$ cat src/rtl/tomasulo_pkg.sv
// Shared types and constants for the Tomasulo add/sub reservation station.
package tomasulo_pkg;

    localparam int DW      = 8;   // operand data width
    localparam int TW      = 4;   // register tag width
    localparam int RW      = 3;   // ROB index width
    localparam int IW      = 3;   // reservation-station index width
    localparam int NUM_ENT = 3;   // reservation-station entries

    localparam logic [3:0] FN_ADD = 4'b0000;
    localparam logic [3:0] FN_SUB = 4'b0001;

    typedef enum logic [1:0] {
        FREE  = 2'd0,
        WAIT  = 2'd1,
        READY = 2'd2,
        EXEC  = 2'd3
    } rs_state_t;

    typedef struct packed {
        logic [3:0]    func;
        logic [TW-1:0] rd;
        logic [RW-1:0] rob;
        logic [DW-1:0] v1;
        logic [DW-1:0] v2;
        logic [TW-1:0] q1;
        logic [TW-1:0] q2;
        logic          r1;
        logic          r2;
        logic [1:0]    age;
        rs_state_t     state;
    } rs_entry_t;

endpackage

$ cat src/rtl/rs_oldest_select.sv
// Combinational picker: returns the READY entry with the greatest age,
// lowest index winning on ties.
module rs_oldest_select
    import tomasulo_pkg::*;
(
    input  logic [NUM_ENT-1:0]   ready,
    input  logic [2*NUM_ENT-1:0] ages,
    output logic                 sel_valid,
    output logic [IW-1:0]        sel_index
);

    logic [1:0] best_age;

    // Scan upward; a strictly greater age is needed to displace the current
    // pick, so equal ages keep the lower index.
    always_comb begin
        sel_valid = 1'b0;
        sel_index = '0;
        best_age  = 2'd0;
        for (int i = 0; i < NUM_ENT; i++) begin
            if (ready[i] && (!sel_valid || ages[2*i +: 2] > best_age)) begin
                sel_valid = 1'b1;
                sel_index = IW'(i);
                best_age  = ages[2*i +: 2];
            end
        end
    end

endmodule

$ cat src/rtl/add_rs_dispatch.sv
// Three-entry reservation station feeding the add/sub execution unit:
// allocation, CDB wakeup, oldest-ready dispatch and completion release.
module add_rs_dispatch
    import tomasulo_pkg::*;
(
    input  logic          clk1,
    input  logic          rst,
    input  logic          iss_valid,
    output logic          iss_ready,
    input  logic [3:0]    iss_func,
    input  logic [TW-1:0] iss_rd,
    input  logic [RW-1:0] iss_rob,
    input  logic [DW-1:0] iss_v1,
    input  logic [DW-1:0] iss_v2,
    input  logic [TW-1:0] iss_q1,
    input  logic [TW-1:0] iss_q2,
    input  logic          iss_r1,
    input  logic          iss_r2,
    input  logic          cdb_valid,
    input  logic [TW-1:0] cdb_tag,
    input  logic [DW-1:0] cdb_data,
    input  logic          ex_busy,
    output logic          disp_valid,
    output logic [3:0]    disp_func,
    output logic [DW-1:0] disp_rs1_data,
    output logic [DW-1:0] disp_rs2_data,
    output logic [RW-1:0] disp_rob,
    output logic [TW-1:0] disp_rd,
    output logic [IW-1:0] disp_rs_index,
    input  logic          ex_done,
    input  logic [IW-1:0] ex_done_index,
    output logic [1:0]    occ_count,
    output logic          err_ovf
);

    rs_entry_t ent_reg  [NUM_ENT];
    rs_entry_t ent_next [NUM_ENT];
    rs_entry_t alloc_entry;
    rs_entry_t sel_entry;

    logic [NUM_ENT-1:0]   free_vec;
    logic [NUM_ENT-1:0]   ready_vec;
    logic [NUM_ENT-1:0]   exec_vec;
    logic [2*NUM_ENT-1:0] age_vec;

    logic          iss_ready_reg;
    logic          iss_ready_next;
    logic          iss_accept;
    logic          alloc_found;
    logic [IW-1:0] alloc_idx;
    logic          sel_valid;
    logic [IW-1:0] sel_index;
    logic          disp_fire;
    logic          new_r1;
    logic          new_r2;

    logic          disp_valid_reg;
    logic [3:0]    disp_func_reg;
    logic [DW-1:0] disp_rs1_reg;
    logic [DW-1:0] disp_rs2_reg;
    logic [RW-1:0] disp_rob_reg;
    logic [TW-1:0] disp_rd_reg;
    logic [IW-1:0] disp_idx_reg;
    logic          err_ovf_reg;

    // Per-entry status flags flattened for the picker and control logic.
    generate
        for (genvar gi = 0; gi < NUM_ENT; gi++) begin : g_flags
            assign free_vec[gi]          = (ent_reg[gi].state == FREE);
            assign ready_vec[gi]         = (ent_reg[gi].state == READY);
            assign exec_vec[gi]          = (ent_reg[gi].state == EXEC);
            assign age_vec[2*gi +: 2]    = ent_reg[gi].age;
        end
    endgenerate

    rs_oldest_select u_select (
        .ready     (ready_vec),
        .ages      (age_vec),
        .sel_valid (sel_valid),
        .sel_index (sel_index)
    );

    assign iss_accept = iss_valid && iss_ready_reg && alloc_found;
    assign disp_fire  = !ex_busy && !(|exec_vec) && sel_valid;

    // Lowest-index free slot for the next allocation.
    always_comb begin
        alloc_found = 1'b0;
        alloc_idx   = '0;
        for (int i = NUM_ENT - 1; i >= 0; i--) begin
            if (free_vec[i]) begin
                alloc_found = 1'b1;
                alloc_idx   = IW'(i);
            end
        end
    end

    // New entry image, bypassing a same-cycle CDB broadcast into missing operands.
    always_comb begin
        new_r1 = iss_r1 || (cdb_valid && iss_q1 == cdb_tag);
        new_r2 = iss_r2 || (cdb_valid && iss_q2 == cdb_tag);
        alloc_entry       = '0;
        alloc_entry.func  = iss_func;
        alloc_entry.rd    = iss_rd;
        alloc_entry.rob   = iss_rob;
        alloc_entry.q1    = iss_q1;
        alloc_entry.q2    = iss_q2;
        alloc_entry.v1    = iss_r1 ? iss_v1 : cdb_data;
        alloc_entry.v2    = iss_r2 ? iss_v2 : cdb_data;
        alloc_entry.r1    = new_r1;
        alloc_entry.r2    = new_r2;
        alloc_entry.age   = 2'd0;
        alloc_entry.state = (new_r1 && new_r2) ? READY : WAIT;
    end

    // Entry-level next state: ageing, wakeup, dispatch, completion, allocation.
    always_comb begin
        for (int i = 0; i < NUM_ENT; i++) begin
            ent_next[i] = ent_reg[i];
            if (iss_accept && ent_reg[i].state != FREE && ent_reg[i].age != 2'b11)
                ent_next[i].age = ent_reg[i].age + 2'd1;
            case (ent_reg[i].state)
                WAIT: begin
                    if (cdb_valid && !ent_reg[i].r1 && ent_reg[i].q1 == cdb_tag) begin
                        ent_next[i].v1 = cdb_data;
                        ent_next[i].r1 = 1'b1;
                    end
                    if (cdb_valid && !ent_reg[i].r2 && ent_reg[i].q2 == cdb_tag) begin
                        ent_next[i].v2 = cdb_data;
                        ent_next[i].r2 = 1'b1;
                    end
                    if (ent_next[i].r1 && ent_next[i].r2)
                        ent_next[i].state = READY;
                end
                READY: begin
                    if (disp_fire && sel_index == IW'(i))
                        ent_next[i].state = EXEC;
                end
                EXEC: begin
                    if (ex_done && ex_done_index == IW'(i)) begin
                        ent_next[i].state = FREE;
                        ent_next[i].age   = 2'd0;
                    end
                end
                default: ;
            endcase
            if (iss_accept && alloc_idx == IW'(i))
                ent_next[i] = alloc_entry;
        end
    end

    // Selected entry contents for the dispatch registers.
    always_comb begin
        sel_entry = '0;
        for (int i = 0; i < NUM_ENT; i++) begin
            if (sel_index == IW'(i))
                sel_entry = ent_reg[i];
        end
    end

    // Free-slot availability after this edge, so iss_ready can be registered.
    always_comb begin
        iss_ready_next = 1'b0;
        for (int i = 0; i < NUM_ENT; i++) begin
            if (ent_next[i].state == FREE)
                iss_ready_next = 1'b1;
        end
    end

    // Occupancy straight from the entry registers.
    always_comb begin
        occ_count = 2'd0;
        for (int i = 0; i < NUM_ENT; i++) begin
            if (!free_vec[i])
                occ_count = occ_count + 2'd1;
        end
    end

    // State registers, dispatch registers and the sticky overflow flag.
    always_ff @(posedge clk1) begin
        if (rst) begin
            for (int i = 0; i < NUM_ENT; i++)
                ent_reg[i] <= '0;
            iss_ready_reg  <= 1'b1;
            disp_valid_reg <= 1'b0;
            disp_func_reg  <= '0;
            disp_rs1_reg   <= '0;
            disp_rs2_reg   <= '0;
            disp_rob_reg   <= '0;
            disp_rd_reg    <= '0;
            disp_idx_reg   <= '0;
            err_ovf_reg    <= 1'b0;
        end else begin
            for (int i = 0; i < NUM_ENT; i++)
                ent_reg[i] <= ent_next[i];
            iss_ready_reg  <= iss_ready_next;
            disp_valid_reg <= disp_fire;
            if (disp_fire) begin
                disp_func_reg <= sel_entry.func;
                disp_rs1_reg  <= sel_entry.v1;
                disp_rs2_reg  <= sel_entry.v2;
                disp_rob_reg  <= sel_entry.rob;
                disp_rd_reg   <= sel_entry.rd;
                disp_idx_reg  <= sel_index;
            end
            if (iss_valid && !iss_ready_reg)
                err_ovf_reg <= 1'b1;
        end
    end

    assign iss_ready     = iss_ready_reg;
    assign disp_valid    = disp_valid_reg;
    assign disp_func     = disp_func_reg;
    assign disp_rs1_data = disp_rs1_reg;
    assign disp_rs2_data = disp_rs2_reg;
    assign disp_rob      = disp_rob_reg;
    assign disp_rd       = disp_rd_reg;
    assign disp_rs_index = disp_idx_reg;
    assign err_ovf       = err_ovf_reg;

endmodule
$ cat config.mk
export PLATFORM = ihp-sg13g2
export DESIGN_NAME = add_rs_dispatch
export DESIGN_NICKNAME = d
export VERILOG_FILES = /design/src/rtl/tomasulo_pkg.sv /design/src/rtl/rs_oldest_select.sv /design/src/rtl/add_rs_dispatch.sv
export SDC_FILE = /design/constraint.sdc
export NUM_CORES = 1
export LEC_CHECK = 0
export ABC_AREA = 1
export BUFFER_PORTS_ARGS = -buffer_cell sg13g2_buf_2
export CAP_MARGIN = 20
export CORE_UTILIZATION = 40
export DETAILED_ROUTE_END_ITERATION = 12
export GPL_TIMING_DRIVEN = 0
export PLACE_DENSITY = 0.56
export REMOVE_ABC_BUFFERS = 1
export SYNTH_ARGS = -nofsm -noshare
export SYNTH_HDL_FRONTEND = slang
export SYNTH_SLANG_ARGS = --single-unit
$ cat constraint.sdc
create_clock -name clk1 -period 2 [get_ports clk1]
set_clock_uncertainty 0.05 [all_clocks]
set_input_delay 0.1 -clock clk1 [delete_from_list [all_inputs] [get_ports clk1]]
set_output_delay 0.1 -clock clk1 [all_outputs]
set_load 0.02 [all_outputs]
==> impl_metrics.py, run 1 <==
metrics = {
    "sta": {
        "drv_slew": 0,
        "hold_viol_final": 0,
        "drv_fanout": 1,
        "worstMarginPinSlew_ns": 0.335,
        "max_freq_ghz": 0.541,
        "setup_violations": 0,
        "rsz0062_at_grt": "false",
        "setup_slack_ns": 0.150,
        "fin_crit_ns": 1.85,
        "fin_crit_sh_pct": 92.5,
        "maxSlewHeadroom_pct": 86.6,
    },
    "power": {
        "power_leakage_nw": 1280,
        "p_comb_share_pct": 9.5,
        "vdd_drop_max_mv": 9.27,
        "p_int_w": 0.00714,
        "power.density_nw_per_um2": 443,
        "clkPwrFrac_pct": 39.3,
        "switching_share_pct": 18.9,
        "total_power_w": 0.00881,
        "power_frac_seq_pct": 51.2,
        "p_sw_w": 0.00166,
    },
    "clocking": {
        "cts-root-buf": "buf_8",
        "cts_buffers": 49,
        "cts.sinks": 155,
        "htreeDepth": 5,
        "cts_buffer_depth": 3,
        "clkTransAtPathRegs_ns": 0.03,
        "cts_tree": "done",
        "clk_latency_ns": 0.37,
    },
    "critical_path": {
        "crit_type": "reg2reg",
        "critPathTopFamily": "buffers and inverters",
        "max_stage_delay_ns": 0.20,
        "worst-path-max-fanout": 8,
        "cp_common_cell": "buf_1",
        "startpoint_type": "flip-flop",
        "slowest_stage": "dfrbpq_1",
        "critical_path.cell_chain": "inv_1 -> nand2_2 -> nor2_1 -> nand2_2 -> buf_4 -> buf_4 -> buf_4 -> inv_2 -> buf_4 -> nor2_2 -> a21oi_2 -> buf_1 -> buf_1 -> buf_1 -> buf_1 -> buf_1 -> a21oi_1",
        "end_kind": "flip-flop",
        "cp.required_ns": 2.20,
        "worst-path-buf-inv": 11,
        "arrival_ns": 2.05,
    },
    "cells_and_area": {
        "area_delta_synth_final_pct": 26.7,
        "largest_reg_flops": 123,
        "fin_util_pct": 51.2,
        "fin_area_um2": 19900,
        "drive_gt1_share_pct": 15.2,
        "nets": 1525,
        "final.fill_count": 2340,
        "diodes": 0,
    },
    "detailed_routing": {
        "vias_per_cell": 5.47,
        "remaining_drc_errors": 0,
        "drtAntennaViolNets": 0,
        "dr.pass1.iters": 4,
        "wl_metal2_mm": 18.6,
        "wl_mm": 37.0,
        "initialDrtViolationCount": 394,
        "metal3_length_mm": 17.1,
        "wl_per_cell_um": 25.2,
        "metal4_length_mm": 1.38,
        "vias": 8047,
    },
    "logic_synthesis": {
        "seq_area_frac_synth_pct": 48.3,
        "synthTopCellsByArea": "dfrbpq_1 (48%), a21oi_1 (11%), o21ai_1 (9.3%)",
        "yosys_warnings": 2,
        "syn_inst": 1093,
        "synth_area_um2": 15700,
        "avgSynthCellArea_um2": 14.4,
        "synth_common_cells": "a21oi_1 (192), o21ai_1 (162), dfrbpq_1 (155)",
        "ys_ff_latch": 155,
        "synthFlopType": "dfrbpq_1",
        "netlist.area_leader.share_pct": 48.3,
        "synthDistinctLibCells": 34,
        "synth_largest_area_cell": "dfrbpq_1",
        "synth_most_common_cell": "a21oi_1",
    },
    "global_routing": {
        "grt_usage_pct": 9.15,
        "grt_remaining_overflow": 0,
        "grt_pass1_wl_mm": 56.9,
        "antenna_found_initial": 0,
        "grt_max_degree": 17,
        "grt_pass1_vias": 8398,
    },
    "run_status": {
        "run_status": "finished, violations left",
        "failed_checks": "fanout limit",
    },
    "floorplan": {
        "row_count": 52,
        "die_area_um2": 54400,
        "initial_core_util_pct": 40.4,
        "core_um2": 38900,
        "die_w_um": 233,
        "taps": 0,
        "io_pins": 93,
        "chipHeight_um": 233,
    },
    "placement": {
        "routabilityCongestion": 0.477,
        "dp_hpwl_mm": 28.2,
        "port-buffer-count": 91,
        "placed_area_um2": 17600,
        "post-place-ws_ns": -0.806,
    },
    "run": {
        "drv_cap": 0,
    },
    "worst_hold_path": {
        "hold_path_class": "in2reg",
    },
}
[power by group through the flow]
| stage | Combinational, W | Clock (W) | Sequential [W] |
|---|---|---|---|
| 2_1_floorplan | 0.000485 | 0 | 0.00453 |
| 3_3_place_gp | 0.000731 | 0 | 0.00454 |
| 3_5_place_dp | 0.000773 | 0 | 0.00454 |
| 4_1_cts | 0.000822 | 0.00350 | 0.00451 |
| 5_1_grt | 0.000939 | 0.00365 | 0.00452 |
| 6_report | 0.000838 | 0.00346 | 0.00451 |
[timing repair]
item,4_1_cts,5_1_grt
hold buffers,28,0
gates resized for setup,37,26
endpoints found under the setup margin,87,54
setup buffers,11,7
endpoints found under the hold margin,102,0
pin swaps,4,3
[worst min-delay path, cell delays in order]
cell,delay (ns)
buf_2,0.06
nor4_2,0.05
buf_8,0.09
nand3_1,0.06
a21oi_1,0.06
[worst paths after layout]
check	startpoint	to	slack [ns]	cells past startpoint
min	ex_busy	ent_reg[0][0]$_SDFF_PP0_	0.03	5
max reg2reg	ent_reg[0][82]$_SDFF_PP0_	ent_reg[0][101]$_SDFFE_PP0P_	0.15	17
min reg2reg	ent_reg[0][75]$_SDFFE_PP0P_	ent_reg[0][75]$_SDFFE_PP0P_	0.24	2
max	ent_reg[0][82]$_SDFF_PP0_	ent_reg[0][101]$_SDFFE_PP0P_	0.15	17
[per-layer routing]
metal / GRT usage, % / up-vias / part of all wire (%)
Metal1: - / 4308 / -
Metal3: 15.1 / 147 / 46
Metal2: 21.6 / 3592 / 50
Metal4: 0.593 / 0 / 3.7
Metal5: 0 / - / 0
[placed cells by master, fill, tap and decap left out, types with 17 or more instances in the layout]
cell and instances:
nor2b_2 18, nor2_1 90, inv_1 133, buf_4 17
buf_2 104, o21ai_1 162, nor3_1 18, tiehi 155
nand3_1 19, nand2_1 123, dlygate4sd3_1 28, buf_8 36
nor2b_1 33, buf_1 86, dfrbpq_1 154, a21oi_1 192
[stage by stage]
stage | instances | TNS (ns) | hold WS, ns
finish | 1470 | 0 | 0.0337
floorplan | 1178 | -26.68 | 0.103
global placement | 1269 | -195.27 | 0.230
detailed placement | 1375 | -29.11 | 0.234
CTS | 1463 | 0 | 0.00299
global route | 1470 | 0 | 0.0244
[cell type report]
class | count | area (um2) | area share [%]
sequential | 155 | 7600 | 38.1
multi-input combinational | 733 | 6550 | 32.9
timing repair buffer | 238 | 2340 | 11.8
clock buffer | 49 | 1500 | 7.55
tie | 156 | 1130 | 5.69
inverter | 134 | 755 | 3.79
clock inverter | 5 | 27.2 | 0.137
[logic make-up (layout without fill, tap and decap cells)]
family | Yosys count | count (layout) | synth area share [%]
buf+inv | 203 | 426 | 10.0
flops | 155 | 155 | 48.3
simple gates | 347 | 347 | 18.4
other cells | 2 | 156 | 0.0923
compound gates | 371 | 371 | 21.8
xor+xnor | 15 | 15 | 1.39
Note: power is estimated with default switching activity, not from simulation.
==> inputs of run 2 (changes only) <==
- CELL_PAD_IN_SITES_DETAIL_PLACEMENT: unset -> 1
- CELL_PAD_IN_SITES_GLOBAL_PLACEMENT: unset -> 1
- PLACE_DENSITY: 0.56 -> 0.72
- clock period: 2 -> 1.7 ns (I/O delays scaled with it)
==> run 2 against run 1 <==
  * The run still ends with fanout limit unresolved
  * Core utilization grew 2.4 points
  * Global-route usage grew 0.71 points
  * Count of clock-buffer cells in the layout is the same
  * Register-to-register slack lost 0.11 ns
  * Combinational power grew 31%
  * Wire length grew 12%
  * Critical path type unchanged
  * Largest power group unchanged
  * Highest routed layer unchanged
==> impl_metrics.py, run 2 (same netlist as run 1, synthesis figures left out) <==
metrics = {
    "clocking": {
        "clkTransAtPathRegs_ns": 0.03,
        "cts.sinks": 155,
        "cts_buffer_depth": 3,
        "clk_latency_ns": 0.37,
        "cts-root-buf": "buf_8",
        "cts_buffers": 49,
        "cts_tree": "done",
        "htreeDepth": 5,
    },
    "global_routing": {
        "grt_pass1_wl_mm": 61.2,
        "grt_pass1_vias": 8595,
        "grt_usage_pct": 9.85,
        "grt_remaining_overflow": 0,
        "grt_max_degree": 17,
        "antenna_found_initial": 0,
    },
    "detailed_routing": {
        "vias": 8473,
        "vias_per_cell": 5.60,
        "initialDrtViolationCount": 428,
        "remaining_drc_errors": 0,
        "wl_mm": 41.5,
        "drtAntennaViolNets": 0,
        "wl_per_cell_um": 27.4,
        "dr.pass1.iters": 4,
    },
    "sta": {
        "drv_slew": 0,
        "fin_crit_sh_pct": 97.8,
        "setup_violations": 0,
        "maxSlewHeadroom_pct": 87.0,
        "rsz0062_at_grt": "true",
        "drv_fanout": 1,
        "worstMarginPinSlew_ns": 0.327,
        "max_freq_ghz": 0.602,
        "hold_viol_final": 0,
        "fin_crit_ns": 1.66,
        "setup_slack_ns": 0.0379,
    },
    "power": {
        "p_comb_share_pct": 10.5,
        "power.density_nw_per_um2": 504,
        "vdd_drop_max_mv": 9.51,
        "clkPwrFrac_pct": 39.0,
        "power_leakage_nw": 1100,
        "switching_share_pct": 19.4,
        "p_sw_w": 0.00203,
        "p_int_w": 0.00846,
        "power_frac_seq_pct": 50.5,
    },
    "floorplan": {
        "io_pins": 93,
        "die_w_um": 233,
        "core_um2": 38900,
        "die_area_um2": 54400,
        "row_count": 52,
        "chipHeight_um": 233,
        "taps": 0,
        "initial_core_util_pct": 40.4,
    },
    "critical_path": {
        "cp.required_ns": 1.89,
        "end_kind": "flip-flop",
        "r2r_setup_slack_ns": 0.04,
        "worst-path-max-fanout": 8,
        "startpoint_type": "flip-flop",
        "arrival_ns": 1.85,
        "crit_type": "reg2reg",
    },
    "run_status": {
        "failed_checks": "fanout limit",
        "run_status": "finished, violations left",
    },
    "placement": {
        "dp_hpwl_mm": 30.7,
        "routabilityCongestion": 0.473,
        "dp_cells": 1374,
        "placed_area_um2": 17600,
        "post-place-ws_ns": -0.986,
        "port-buffer-count": 91,
    },
    "cells_and_area": {
        "fin_util_pct": 53.6,
        "register_area_um2": 7600,
        "final.fill_count": 2752,
        "nets": 1568,
        "area_delta_synth_final_pct": 32.6,
        "drive_gt1_share_pct": 18.1,
        "final_common_cell": "a21oi_1",
        "largest_reg_flops": 123,
        "diodes": 0,
        "fin_area_um2": 20800,
        "finalNonFillerCells": 1513,
        "final_cell_mix": "a21oi_1 (192), o21ai_1 (162), tiehi (155)",
        "multi_input_area_um2": 6630,
    },
    "worst_hold_path": {
        "hold_path_class": "in2reg",
    },
    "run": {
        "drv_cap": 0,
    },
}
==> run 2: changes by cell type in the layout (fill, tap and decap cells not counted), sizes merged <==
cell	previous run	this run
buf	259	299
dlygate4sd3	28	31
==> run 2: layout make-up <==
cell class,count,share of cell area [%]
Clock inverter,5,0.131
Multi-Input combinational cell,733,31.8
Inverter,134,3.64
Tie cell,156,5.43
Timing Repair Buffer,281,15.3
Sequential cell,155,36.4
Clock buffer,49,7.22
==> run 2: what timing repair did <==
action                                  4_1_cts  5_1_grt
hold buffers                                 31        0
endpoints found under the setup margin      124       72
endpoints found under the hold margin       102        0
setup buffers                                20       40
resized for setup                            68       74
pin swaps                                    16       25
==> run 2: power by group through the flow <==
| stage | logic, W | registers (W) | clock network [W] |
|---|---|---|---|
| after floorplan | 0.000571 | 0.00533 | 0 |
| after global placement | 0.000864 | 0.00534 | 0 |
| after detailed placement | 0.000923 | 0.00534 | 0 |
| after CTS | 0.00102 | 0.00531 | 0.00413 |
| after global routing | 0.00121 | 0.00532 | 0.00429 |
| final | 0.00110 | 0.00531 | 0.00409 |
==> run 2: stage by stage <==
step	hold slack [ns]	setup TNS [ns]	power, W
5_1_grt	0.0338	-2.14	0.0108
3_5_place_dp	0.234	-46.83	0.00627
2_1_floorplan	0.0877	-62.10	0.00590
3_3_place_gp	0.225	-243.91	0.00620
6_report	0.0195	0	0.0105
4_1_cts	0.00358	0	0.0105
==> run 2: final timing paths <==
path	from	end	cells past startpoint
max	ent_reg[0][1]$_SDFF_PP0_	ent_reg[0][27]$_SDFFE_PP0P_	11
min	iss_v1[4]	ent_reg[0][108]$_SDFFE_PP0P_	7
max reg2reg	ent_reg[0][1]$_SDFF_PP0_	ent_reg[0][27]$_SDFFE_PP0P_	11
min reg2reg	ent_reg[0][116]$_SDFFE_PP0P_	ent_reg[0][116]$_SDFFE_PP0P_	2
==> run 2: critical path: stages (launching register included) <==
cell      delay, ns
dfrbpq_2       0.22
buf_1          0.09
nor2_2         0.09
buf_1          0.10
inv_2          0.06
nor2_2         0.15
buf_8          0.13
buf_1          0.16
buf_1          0.23
nor2_1         0.10
a21oi_1        0.08
a21oi_1        0.07
==> run 2: metal layers <==
layer	GRT usage, %	up-vias	routed length [um]
Metal1	-	4399	-
Metal2	24.8	3882	22000
Metal3	15.3	192	18100
Metal4	0.361	0	1370
Metal5	0	-	0
